==> src/rtl/pc_fetch_ctrl.sv <==
// Fetch-stage sequencer: drives PC next/stall, issues imem requests, buffers one
// instruction while decode stalls, and applies branch redirects with an IF/ID flush.
module pc_fetch_ctrl #(
    parameter int unsigned     BITS     = 32,
    parameter int unsigned     PC_STEP  = 4,
    parameter logic [BITS-1:0] RESET_PC = '0,
    parameter int unsigned     MAX_WAIT = 15
) (
    input  logic            CLK,
    input  logic            RESET,
    input  logic [BITS-1:0] pcCur,
    input  logic            hazardStall,
    input  logic            branchTaken,
    input  logic [BITS-1:0] branchTarget,
    input  logic            imemReady,
    input  logic [BITS-1:0] instrIn,
    output logic            imemReq,
    output logic [BITS-1:0] imemAddr,
    output logic [BITS-1:0] pcNext,
    output logic            pcStall,
    output logic [BITS-1:0] instrOut,
    output logic            fetchValid,
    output logic            flushIFID,
    output logic            imemTimeout
);

    localparam int unsigned     WCW  = $clog2(MAX_WAIT + 1);
    localparam logic [BITS-1:0] STEP = BITS'(PC_STEP);
    localparam logic [WCW-1:0]  WMAX = WCW'(MAX_WAIT);

    typedef enum logic [1:0] {ST_RST, ST_FETCH, ST_HOLD} state_t;

    state_t          state_q, state_d;
    logic [BITS-1:0] instr_out_q, instr_out_d;
    logic [BITS-1:0] buf_q, buf_d;
    logic            fetch_valid_q, fetch_valid_d;
    logic            flush_q, flush_d;
    logic            timeout_q, timeout_d;
    logic [WCW-1:0]  wait_cnt_q, wait_cnt_d;
    logic [WCW-1:0]  wait_inc;

    function automatic logic [WCW-1:0] sat_inc(input logic [WCW-1:0] v);
        return (v >= WMAX) ? v : v + 1'b1;
    endfunction

    assign wait_inc = sat_inc(wait_cnt_q);

    // State update on the falling edge, matching the PC register it feeds.
    always_ff @(negedge CLK) begin
        if (RESET) begin
            state_q       <= ST_RST;
            instr_out_q   <= '0;
            buf_q         <= '0;
            fetch_valid_q <= 1'b0;
            flush_q       <= 1'b0;
            timeout_q     <= 1'b0;
            wait_cnt_q    <= '0;
        end else begin
            state_q       <= state_d;
            instr_out_q   <= instr_out_d;
            buf_q         <= buf_d;
            fetch_valid_q <= fetch_valid_d;
            flush_q       <= flush_d;
            timeout_q     <= timeout_d;
            wait_cnt_q    <= wait_cnt_d;
        end
    end

    always_comb begin
        state_d = state_q;
        if (state_q == ST_RST) begin
            state_d = ST_FETCH;
        end else if (branchTaken) begin
            state_d = ST_FETCH;
        end else begin
            case (state_q)
                ST_FETCH: if (imemReady && hazardStall) state_d = ST_HOLD;
                ST_HOLD:  if (!hazardStall) state_d = ST_FETCH;
                default:  state_d = ST_RST;
            endcase
        end
    end

    always_comb begin
        imemReq  = 1'b0;
        imemAddr = pcCur;
        pcNext   = pcCur;
        pcStall  = 1'b0;
        if (RESET || state_q == ST_RST) begin
            pcNext = RESET_PC;
        end else if (branchTaken) begin
            pcNext = branchTarget;
        end else begin
            case (state_q)
                ST_FETCH: begin
                    imemReq = 1'b1;
                    if (imemReady && !hazardStall) pcNext  = pcCur + STEP;
                    else                           pcStall = 1'b1;
                end
                ST_HOLD: begin
                    if (hazardStall) pcStall = 1'b1;
                    else             pcNext  = pcCur + STEP;
                end
                default: ;
            endcase
        end
    end

    // A redirect drops any data returning this cycle and empties the buffer.
    always_comb begin
        instr_out_d   = instr_out_q;
        buf_d         = buf_q;
        fetch_valid_d = 1'b0;
        flush_d       = 1'b0;
        timeout_d     = timeout_q;
        wait_cnt_d    = wait_cnt_q;
        if (state_q == ST_RST) begin
            wait_cnt_d = '0;
        end else if (branchTaken) begin
            flush_d    = 1'b1;
            wait_cnt_d = '0;
        end else begin
            case (state_q)
                ST_FETCH: begin
                    if (!imemReady) begin
                        wait_cnt_d = wait_inc;
                        if (wait_inc == WMAX) timeout_d = 1'b1;
                    end else if (!hazardStall) begin
                        instr_out_d   = instrIn;
                        fetch_valid_d = 1'b1;
                        wait_cnt_d    = '0;
                    end else begin
                        buf_d      = instrIn;
                        wait_cnt_d = '0;
                    end
                end
                ST_HOLD: begin
                    if (!hazardStall) begin
                        instr_out_d   = buf_q;
                        fetch_valid_d = 1'b1;
                    end
                end
                default: ;
            endcase
        end
    end

    assign instrOut    = instr_out_q;
    assign fetchValid  = fetch_valid_q;
    assign flushIFID   = flush_q;
    assign imemTimeout = timeout_q;

endmodule
==> config.mk <==
export PLATFORM = asap7
export DESIGN_NAME = pc_fetch_ctrl
export DESIGN_NICKNAME = d
export VERILOG_FILES = /design/src/rtl/pc_fetch_ctrl.sv
export SDC_FILE = /design/constraint.sdc
export NUM_CORES = 1
export LEC_CHECK = 0
export BUFFER_PORTS_ARGS = -buffer_cell BUFx2_ASAP7_75t_R
export CAP_MARGIN = 20
export CORE_MARGIN = 1
export CORE_UTILIZATION = 46
export CORNER = WC
export DETAILED_ROUTE_END_ITERATION = 16
export PLACE_DENSITY = 0.87
export SLEW_MARGIN = 15
export SYNTH_ARGS = -nofsm -noshare
export SYNTH_HDL_FRONTEND = slang
export SYNTH_SLANG_ARGS = --single-unit
==> constraint.sdc <==
# times in ps, capacitances in fF
create_clock -name CLK -period 417 [get_ports CLK]
set_input_delay 62.55 -clock CLK [delete_from_list [all_inputs] [get_ports CLK]]
set_output_delay 62.55 -clock CLK [all_outputs]
set_load 5 [all_outputs]
==> run metrics, run 1 <==
critical path arrival=approximately 740 ps; pin count of the biggest net entering global routing=35; total global routing overflow=0; overall power after layout=401.6 uW; maximum vdd drop=between 1.5 and 2 mV; part of the Yosys area used for sequential elements=0.3092; Unique masters post-synth=33; pre-CTS setup slack=-280.4 ps; combinational power share=0.272; CTS tree=built; maximum net fanout on the critical path=8; Primary FF master, synth=DFFLQNx1; cell at the root of the clock tree=BUFx4; count of endpoints failing setup in the final report=137; clock input transition at the sequential cells of the worst setup and hold paths=31 ps; final wirelength=1.991 mm; number of nets in the synthesized netlist=between 600 and 700; Hold Crit Class=reg -> reg; M3 WL=~960 um; number of CTS-inserted buffers=9; width of the die=14.23 um; area overhead of the layout relative to synthesis=43.01%; wire length of the first global-routing pass=2.934 mm; proportion of layout cells with a drive suffix above 1=0.6500; routed wire length per instance=2.237 um; total number of yosys warnings=1; violated checks=negative setup slack; endpoint kind of the worst setup timing path=output pin; Detail Placement HPWL=1.315 mm; number of buffers inserted for hold repair after clock tree synthesis=0; number of diodes=0; count of TritonRoute iterations in the first routing pass=4; mean post-synth cell area=around 0.13 um^2; Clk Latency, worst-skew pair=roughly 100 ps; total of flip-flops plus latches after synthesis=73; number of port buffers=201; count of endpoints failing hold in the final timing report=0; DR WL M4=between 200 and 300 um; worst path required time=354 ps; cell count after synthesis=544; detailed router's first-iteration violation count=154; weighted congestion at the end of routability-driven global placement=0.6204; Layout Skew=around 5.4 ps; Cell Rows=45; Setup CP Type=reg -> out; Cell Int Power=284.7 uW; vias=between 6000 and 7000; post-route ant nets=0; post-route DRC violation count=0; Worst Setup Slack, final=-387.4 ps; count of H-tree levels built during CTS=3; Sequential Power Share=0.425; sum of routed wire segments on M2=624 um; die height=14.23 um; transition at the pin with the smallest max-transition slack=220.8 ps; vias in the first global route=6155; detailed-route vias per instance=7.026; Psw=115.3 uW; max-slew violation count=0; Core Region=148.3 um^2; share of flip-flops with an asynchronous set or reset=0; area of the multi-input gates=38.87 um^2; crit path launch type=flop; post-layout net count=between 800 and 900; share of power burned in the clock network=0.302; boundary pin count=202; unrepaired setup endpoints after global routing=true; maximum count of clock buffers along a single path=2; Post-Syn Area=68.85 um^2; status=complete, but fails checks; leakage power figure=1557 nW; starting density of the core=0.4643; Power per Cell Area=4078 mW/mm^2; overall track demand over capacity in global routing=0.1133; Die Outline Area=202.6 um^2; clk sink count=73; switching power as a share of total power=0.2871; filler cell count=around 630; count of maximum capacitance violations=0; sequential cell area in the final layout=21.30 um^2; Slew HR=0.3101
## per-layer routing
| layer | up-vias | global-route usage | share of wire |
|---|---|---|---|
| M6 | 0 | 0 | 0 |
| M4 | 123 | 0.05371 | 0.14 |
| M5 | 0 | 0.03934 | 0.059 |
| M1 | 2347 | - | - |
| M7 | - | 0 | 0 |
| M2 | 3258 | 0.2265 | 0.31 |
| M3 | 525 | 0.2325 | 0.48 |
## synth_stat cells, types with 3 or more instances
master	n	area, um^2
OR3x1	6	0.5249
OA211x2	69	8.048
INVx1	44	1.925
AO32x1	6	0.6998
BUFx2	93	6.780
AO21x1	10	0.8748
AND2x2	7	0.6124
AO22x1	11	1.443
BUFx4f	3	0.3499
AOI21x1	3	0.3499
AND4x1	12	1.225
XNOR2x2	8	1.283
AOI211x1	34	5.949
XOR2x1	7	1.225
OA21x2	8	0.8165
AND3x1	20	1.750
XOR2x2	9	1.443
AND4x2	7	0.8165
DFFLQNx1	73	21.29
NAND2x1	78	6.823
AO22x2	14	2.041
BUFx6f	6	0.8748
## worst max-delay path, cell delays in order, from the launching register on
cell and delay (ps):
DFFLQNx2 123, INVx5 17, AND4x2 56, OA211x2 65, BUFx6f 42, NAND2x1 17, XNOR2x2 40, AO22x2 40
BUFx6f 30
## kinds of logic after synthesis
| group | share of synthesized area |
|---|---|
| simple gates | 0.1838 |
| compound gates | 0.2971 |
| buf+inv | 0.1525 |
| flops | 0.3092 |
| xor+xnor | 0.05739 |
## placed cells by master, fill, tap and decap left out, types with 3 or more instances in the layout
cell type  instances
BUFx10             4
AND2x2             4
XNOR2x2            8
AND4x2             7
AOI211x1          34
BUFx4              9
AO21x1            10
AND4x1            12
AOI21x1            3
NAND2x1           71
BUFx12f           11
OR3x1              5
BUFx3             53
XOR2x2             9
BUFx6f            43
OA211x2           69
AO22x2            25
OA21x2             8
INVx5              4
AND2x4             4
BUFx4f             7
XOR2x1             7
INVx2              3
BUFx2            230
AO32x1             6
DFFLQNx1          72
AND3x1            16
NAND2x2            7
INVx1             39
## state kept, by name, indices dropped and copies added, names as in the netlist
register	flops
buf_q	32
fetchValid	1
flushIFID	1
imemTimeout	1
instrOut	32
state_q	2
wait_cnt_q	4
## cell type report
class,count,share of cell area
flip-flops and latches,73,0.2163
inverters,46,0.02295
clock inverters,2,0.001777
multi-input cells,321,0.3948
well taps,90,0.02665
repair buffers,344,0.3196
clock buffers,14,0.01792
## metrics by stage
step | area [um^2] | hold slack, ps | util | setup TNS [ps] | std cells
6_report | 98.46 | 109.8 | 0.6640 | -22145 | 890
5_1_grt | 98.46 | 113.2 | 0.6640 | -23463 | 890
4_1_cts | 94.71 | 109.5 | 0.6387 | -21131 | 865
3_5_place_dp | 86.98 | 111.1 | 0.5866 | -21482 | 833
3_3_place_gp | 86.98 | 109.1 | 0.5866 | -20971 | 833
2_1_floorplan | 71.56 | 91.14 | - | -14334 | 544
## final timing paths
check	to	slack (ps)	start	cells after the start
max	pcNext[13]	-387	state_q[0]	8
min	wait_cnt_q[3]	110	wait_cnt_q[3]	1
max reg2reg	buf_q[29]	-100	state_q[0]	11
min reg2reg	wait_cnt_q[3]	110	wait_cnt_q[3]	1
## power by group through the flow
stage | Clock (mW) | Combinational (mW) | Sequential (mW)
CTS | 0.122 | 0.104 | 0.171
finish | 0.121 | 0.109 | 0.171
global route | 0.128 | 0.113 | 0.171
global placement | 0 | 0.0909 | 0.176
detailed placement | 0 | 0.0921 | 0.177
floorplan | 0 | 0.0622 | 0.176
## repair_timing
action,4_1_cts,5_1_grt
resized for setup,163,39
setup buffers,11,21
pin swaps,38,9
gates cloned,6,7
setup endpoints to repair,135,137
No activity file was read; power rests on OpenSTA's default activity.
==> inputs of run 2 (changes only) <==
==> constraint.sdc (replaced) <==
# times in ps, capacitances in fF
create_clock -name CLK -period 417 [get_ports CLK]
set_input_delay 83.4 -clock CLK [delete_from_list [all_inputs] [get_ports CLK]]
set_output_delay 83.4 -clock CLK [all_outputs]
set_load 5 [all_outputs]
==> run 2 against run 1 <==
  * The run still ends with negative setup slack unresolved
  * Combinational power is essentially flat
  * Sequential share of layout area shrank 0.54 points
  * Sequential cell count stayed put
  * Die area did not move
  * Critical path depth up 1
  * Final area up 2.6%
  * Register-to-register slack improved by 41 ps
  * Clock-buffer cell count grew 1
  * Cell count up 0.34%
  * First-iteration DRC count rose by 14%
  * Power increased by 1.0%
  * Critical endpoint is now pcNext[19]
==> run metrics, run 2 (synthesis results as in run 1) <==
maximum vdd drop=2.095 mV; weighted congestion at the end of routability-driven global placement=0.6057; number of diodes=0; total global routing overflow=0; vias in the first global route=5975; CTS tree=built; count of maximum capacitance violations=0; clock input transition at the sequential cells of the worst setup and hold paths=30 ps; most frequent cells in the layout=238 x BUFx2, 84 x BUFx6f, 72 x DFFLQNx1; boundary pin count=202; post-route ant nets=0; Hold Crit Class=reg -> reg; Detail Placement HPWL=1.325 mm; Layout Skew=4.425 ps; area overhead of the layout relative to synthesis=46.70%; count of endpoints failing setup in the final report=135; switching power as a share of total power=0.2743; count of endpoints failing hold in the final timing report=0; pre-CTS setup slack=-300.5 ps; pin count of the biggest net entering global routing=35; Power per Cell Area=4017 mW/mm^2; status=complete, but fails checks; count of H-tree levels built during CTS=3; maximum net fanout on the critical path=4; overall power after layout=just over 400 uW; share of power burned in the clock network=0.306; Slew HR=0.3691; Psw=between 100 and 150 uW; worst path required time=334 ps; detailed router's first-iteration violation count=around 180; Fin Setup TNS=-23284 ps; die height=approximately 14 um; max-slew violation count=0; sum of routed wire segments on M2=592 um; Die Outline Area=202.6 um^2; number of port buffers=roughly 200; Setup CP Type=reg -> out; cell at the root of the clock tree=BUFx4; overall track demand over capacity in global routing=0.1086; transition at the pin with the smallest max-transition slack=roughly 200 ps; endpoint kind of the worst setup timing path=output pin; clk sink count=73; Cell Rows=between 40 and 50; unrepaired setup endpoints after global routing=true; post-layout net count=900; Sequential Power Share=0.422; final wirelength=1.878 mm; Post-Route Hold Slack=110.6 ps; vias=6116; routed wire length per instance=roughly 2.1 um; width of the die=14.23 um; Core Region=around 150 um^2; number of CTS-inserted buffers=9; leading cell type in the layout, fill and taps excluded=BUFx2; starting density of the core=0.4643; violated checks=negative setup slack; maximum count of clock buffers along a single path=2; Worst Setup Slack, final=-407.0 ps; proportion of layout cells with a drive suffix above 1=0.6924; count of TritonRoute iterations in the first routing pass=4; critical path arrival=741 ps; M3 WL=894 um; number of buffers inserted for hold repair after clock tree synthesis=0; DR WL M4=approximately 260 um; Cell Int Power=292.7 uW; wire length of the first global-routing pass=between 2 and 3 mm; leakage power figure=1691 nW; crit path launch type=flop; Clk Latency, worst-skew pair=~100 ps; post-route DRC violation count=0; combinational power share=0.272; detailed-route vias per instance=6.849
==> run 2: cell types whose count changed in the layout (fill, tap and decap cells not counted), moves of 3 or more <==
| cell | previous run | this run |
|---|---|---|
| BUFx10 | 4 | 1 |
| BUFx4f | 7 | 4 |
| BUFx2 | 230 | 238 |
| BUFx3 | 53 | 16 |
| INVx1 | 39 | 7 |
| INVx2 | 3 | 35 |
| BUFx6f | 43 | 84 |
| BUFx12f | 11 | 8 |
==> run 2: power groups by stage <==
stage,sequential (mW),clock (mW),combinational (mW)
after floorplan,0.177,0,0.0624
after global placement,0.177,0,0.0920
after detailed placement,0.177,0,0.0931
after CTS,0.171,0.125,0.105
after global routing,0.171,0.130,0.114
final,0.171,0.124,0.111
==> run 2: critical path, cell delays in order, from the launching register on <==
cell and delay, ps:
DFFLQNx2 121, INVx5 17, AND4x2 60, BUFx3 31, OA211x2 46, BUFx3 33
AND2x4 29, NAND2x1 12, AO32x1 44, BUFx3 38
==> run 2: worst paths after layout <==
check / start / slack [ps] / to / depth (start not counted)
max: state_q[0] / -407 / pcNext[19] / 9
min: wait_cnt_q[3] / 111 / wait_cnt_q[3] / 1
max reg2reg: state_q[0] / -60 / buf_q[20] / 10
min reg2reg: wait_cnt_q[3] / 111 / wait_cnt_q[3] / 1
==> run 2: routing by layer <==
layer,track usage,part of all wire
M6,0,0
M5,0.04475,0.070
M2,0.2159,0.32
M3,0.2189,0.48
M7,0,0
M4,0.05092,0.14
==> run 2: cell type report <==
cell class | instances | area, um^2
Clock buffer | 15 | 1.983
Tap cell | 90 | 2.624
Multi-Input combinational cell | 322 | 39.10
Sequential cell | 73 | 21.30
Inverter | 46 | 2.726
Fill cell | 621 | 47.28
Timing Repair Buffer | 347 | 33.26
==> run 2: timing repair <==
item / 4_1_cts / 5_1_grt
cloned: 4 / 6
pin swaps: 11 / 21
gates resized for setup: 212 / 62
setup endpoints to repair: 138 / 135
setup buffers: 15 / 9
==> run 2: metrics by stage <==
stage | utilization | instance area (um^2) | instances
6_report | 0.6811 | 101.0 | 893
5_1_grt | 0.6811 | 101.0 | 893
4_1_cts | 0.6578 | 97.54 | 878
3_5_place_dp | 0.5949 | 88.21 | 844
3_3_place_gp | 0.5949 | 88.21 | 844
2_1_floorplan | - | 72.04 | 544
==> inputs of run 3 (changes only) <==
--- a/config.mk
+++ b/config.mk
@@ -7,12 +7,12 @@
 export LEC_CHECK = 0
 export BUFFER_PORTS_ARGS = -buffer_cell BUFx2_ASAP7_75t_R
 export CAP_MARGIN = 20
-export CORE_MARGIN = 1
+export CORE_MARGIN = 1.5
 export CORE_UTILIZATION = 46
 export CORNER = WC
 export DETAILED_ROUTE_END_ITERATION = 16
 export PLACE_DENSITY = 0.87
-export SLEW_MARGIN = 15
+export SETUP_SLACK_MARGIN = 2.0
 export SYNTH_ARGS = -nofsm -noshare
 export SYNTH_HDL_FRONTEND = slang
 export SYNTH_SLANG_ARGS = --single-unit
==> run 3 against run 2 <==
  * The flow still finishes with violations (negative setup slack)
  * Cell count did not move
  * Critical path depth is 2 lower
  * Die area is 15% higher
  * Final area grew 0.43%
  * Utilization rose by 1.8 points
  * Critical endpoint is now pcNext[30]
  * Sequential cell count is the same
  * Routed wire length grew 16%
  * Clock power decreased by 13%
  * Critical path type unchanged
  * Power down 3.1%
  * Clock-buffer cell count fell by 4
  * First-iteration DRC count shrank 20%
==> run metrics, run 3 (synthesis results as in run 1) <==
status=complete, but fails checks; violated checks=negative setup slack; clk sink count=73; post-layout net count=901; detailed router's first-iteration violation count=140; count of TritonRoute iterations in the first routing pass=4; Layout Skew=5.326 ps; count of H-tree levels built during CTS=3; logic depth of the worst register-to-register path=12; post-route ant nets=0; unrepaired setup endpoints after global routing=true; M3 WL=1.069 mm; cell at the root of the clock tree=BUFx4; boundary pin count=202; Hold Crit Class=reg -> reg; critical path arrival=745 ps; leading cell type in the layout, fill and taps excluded=BUFx2; CTS tree=built; worst path required time=334 ps; most frequent cells in the layout=227 x BUFx2, 81 x BUFx6f, 72 x DFFLQNx1; Cell Rows=44; Post-Route Hold Slack=116.0 ps; final wirelength=2.187 mm; filler cell count=599; r2r startpoint=state_q[0]; maximum count of clock buffers along a single path=2; overall power after layout=393.1 uW; detailed-route vias per instance=between 7 and 8; end of the worst register-to-register path=buf_q[29]; count of endpoints failing setup in the final report=between 100 and 150; count of maximum capacitance violations=0; Worst path max stage delay=121 ps; maximum vdd drop=1.686 mV; capturing element of the worst setup path=pcNext[30]; total global routing overflow=0; starting density of the core=0.4749; transition at the pin with the smallest max-transition slack=208.5 ps; clock input transition at the sequential cells of the worst setup and hold paths=32 ps; proportion of layout cells with a drive suffix above 1=0.7006; number of port buffers=201; post-route DRC violation count=0; Core Region=145.0 um^2; sum of routed wire segments on M2=670 um; die height=15.23 um; leakage power figure=1694 nW; width of the die=approximately 15 um; routed wire length per instance=2.449 um; cell with the largest stage delay on the worst path=DFFLQNx2; cell-by-cell trace of the critical path=INVx5, AND4x2, OA211x2, AND4x1, XOR2x2, OA21x2, BUFx6f; start point of the critical path=state_q[0]; wire length of the first global-routing pass=3.149 mm; pin count of the biggest net entering global routing=35; Power per Cell Area=~3900 mW/mm^2; vias=6393; Detail Placement HPWL=1.463 mm; Setup CP Type=reg -> out; Die Outline Area=232.0 um^2; weighted congestion at the end of routability-driven global placement=0.5972; DR WL M4=290 um; max-slew violation count=0; count of endpoints failing hold in the final timing report=0; number of CTS-inserted buffers=9; area overhead of the layout relative to synthesis=47.33%; worst setup slack for register-to-register paths=-110 ps; number of diodes=0; Worst Setup Slack, final=-411.4 ps; overall track demand over capacity in global routing=0.1062; maximum net fanout on the critical path=8; vias in the first global route=6084; endpoint kind of the worst setup timing path=output pin; Clk Latency, worst-skew pair=just over 100 ps; Slew HR=0.3486; crit path launch type=flop
run 3: cell types whose count changed in the layout (fill, tap and decap cells not counted), moves of 2 or more:
| cell | delta |
|---|---|
| BUFx3 | +10 |
| BUFx6f | -3 |
| BUFx2 | -11 |
| BUFx12f | +2 |
| INVx3 | +3 |
| INVx1 | -4 |
| INVx2 | +4 |
run 3: cell type report:
class                   instances  area [um^2]  area share
multi-input cells             323        39.29      0.3874
clock inverters                 5       0.6415    0.006325
clock buffers                  11        1.239     0.01222
well taps                      88        2.566     0.02530
flip-flops and latches         73        21.30      0.2100
repair buffers                347        33.61      0.3313
inverters                      46        2.785     0.02745
run 3: report_power, final:
group          internal [mW]  leakage (nW)  switching [mW]  total (mW)
registers              0.168           189         0.00330       0.171
clock network         0.0467          27.8          0.0613       0.108
logic                 0.0575          1480          0.0550       0.114
run 3: stage by stage:
| step | utilization | setup TNS [ps] | cell area, um^2 | setup WS, ps | cells |
|---|---|---|---|---|---|
| floorplan | - | -16557 | 72.07 | -283.2 | 544 |
| global placement | 0.6056 | -23743 | 87.80 | -293.1 | 836 |
| detailed placement | 0.6056 | -24186 | 87.80 | -300.4 | 836 |
| CTS | 0.6834 | -22346 | 99.09 | -404.7 | 880 |
| global route | 0.6996 | -26268 | 101.4 | -420.9 | 893 |
| finish | 0.6996 | -25298 | 101.4 | -411.4 | 893 |
run 3: per-layer routing:
| metal | global-route usage | part of all wire |
|---|---|---|
| M2 | 0.2058 | 0.31 |
| M3 | 0.2172 | 0.49 |
| M4 | 0.04943 | 0.13 |
| M5 | 0.04554 | 0.071 |
| M6 | 0 | 0 |
| M7 | 0 | 0 |
run 3: repair_timing:
| action | in CTS | in global routing |
|---|---|---|
| cloned | 9 | 5 |
| resized for setup | 249 | 39 |
| setup buffers | 19 | 13 |
| hold buffers | 0 | 0 |
| endpoints found under the setup margin | 137 | 137 |
| pin swaps | 29 | 18 |
run 3: how the worst min path moves through the flow:
| stage | depth (start not counted) | from | end | slack (ps) |
|---|---|---|---|---|
| after floorplan | 1 | imemTimeout | imemTimeout | 96 |
| after global placement | 1 | wait_cnt_q[3] | wait_cnt_q[3] | 109 |
| after detailed placement | 1 | wait_cnt_q[3] | wait_cnt_q[3] | 111 |
| after CTS | 1 | wait_cnt_q[3] | wait_cnt_q[3] | 110 |
| after global routing | 1 | wait_cnt_q[3] | wait_cnt_q[3] | 122 |
| final | 1 | wait_cnt_q[3] | wait_cnt_q[3] | 116 |
run 3: critical path: cells and delay by family, from the launching register on:
kind	cells	cell delay, ps
buf+inv	2	48
compound gates	2	108
flops	1	121
xor+xnor	1	43
simple gates	2	113
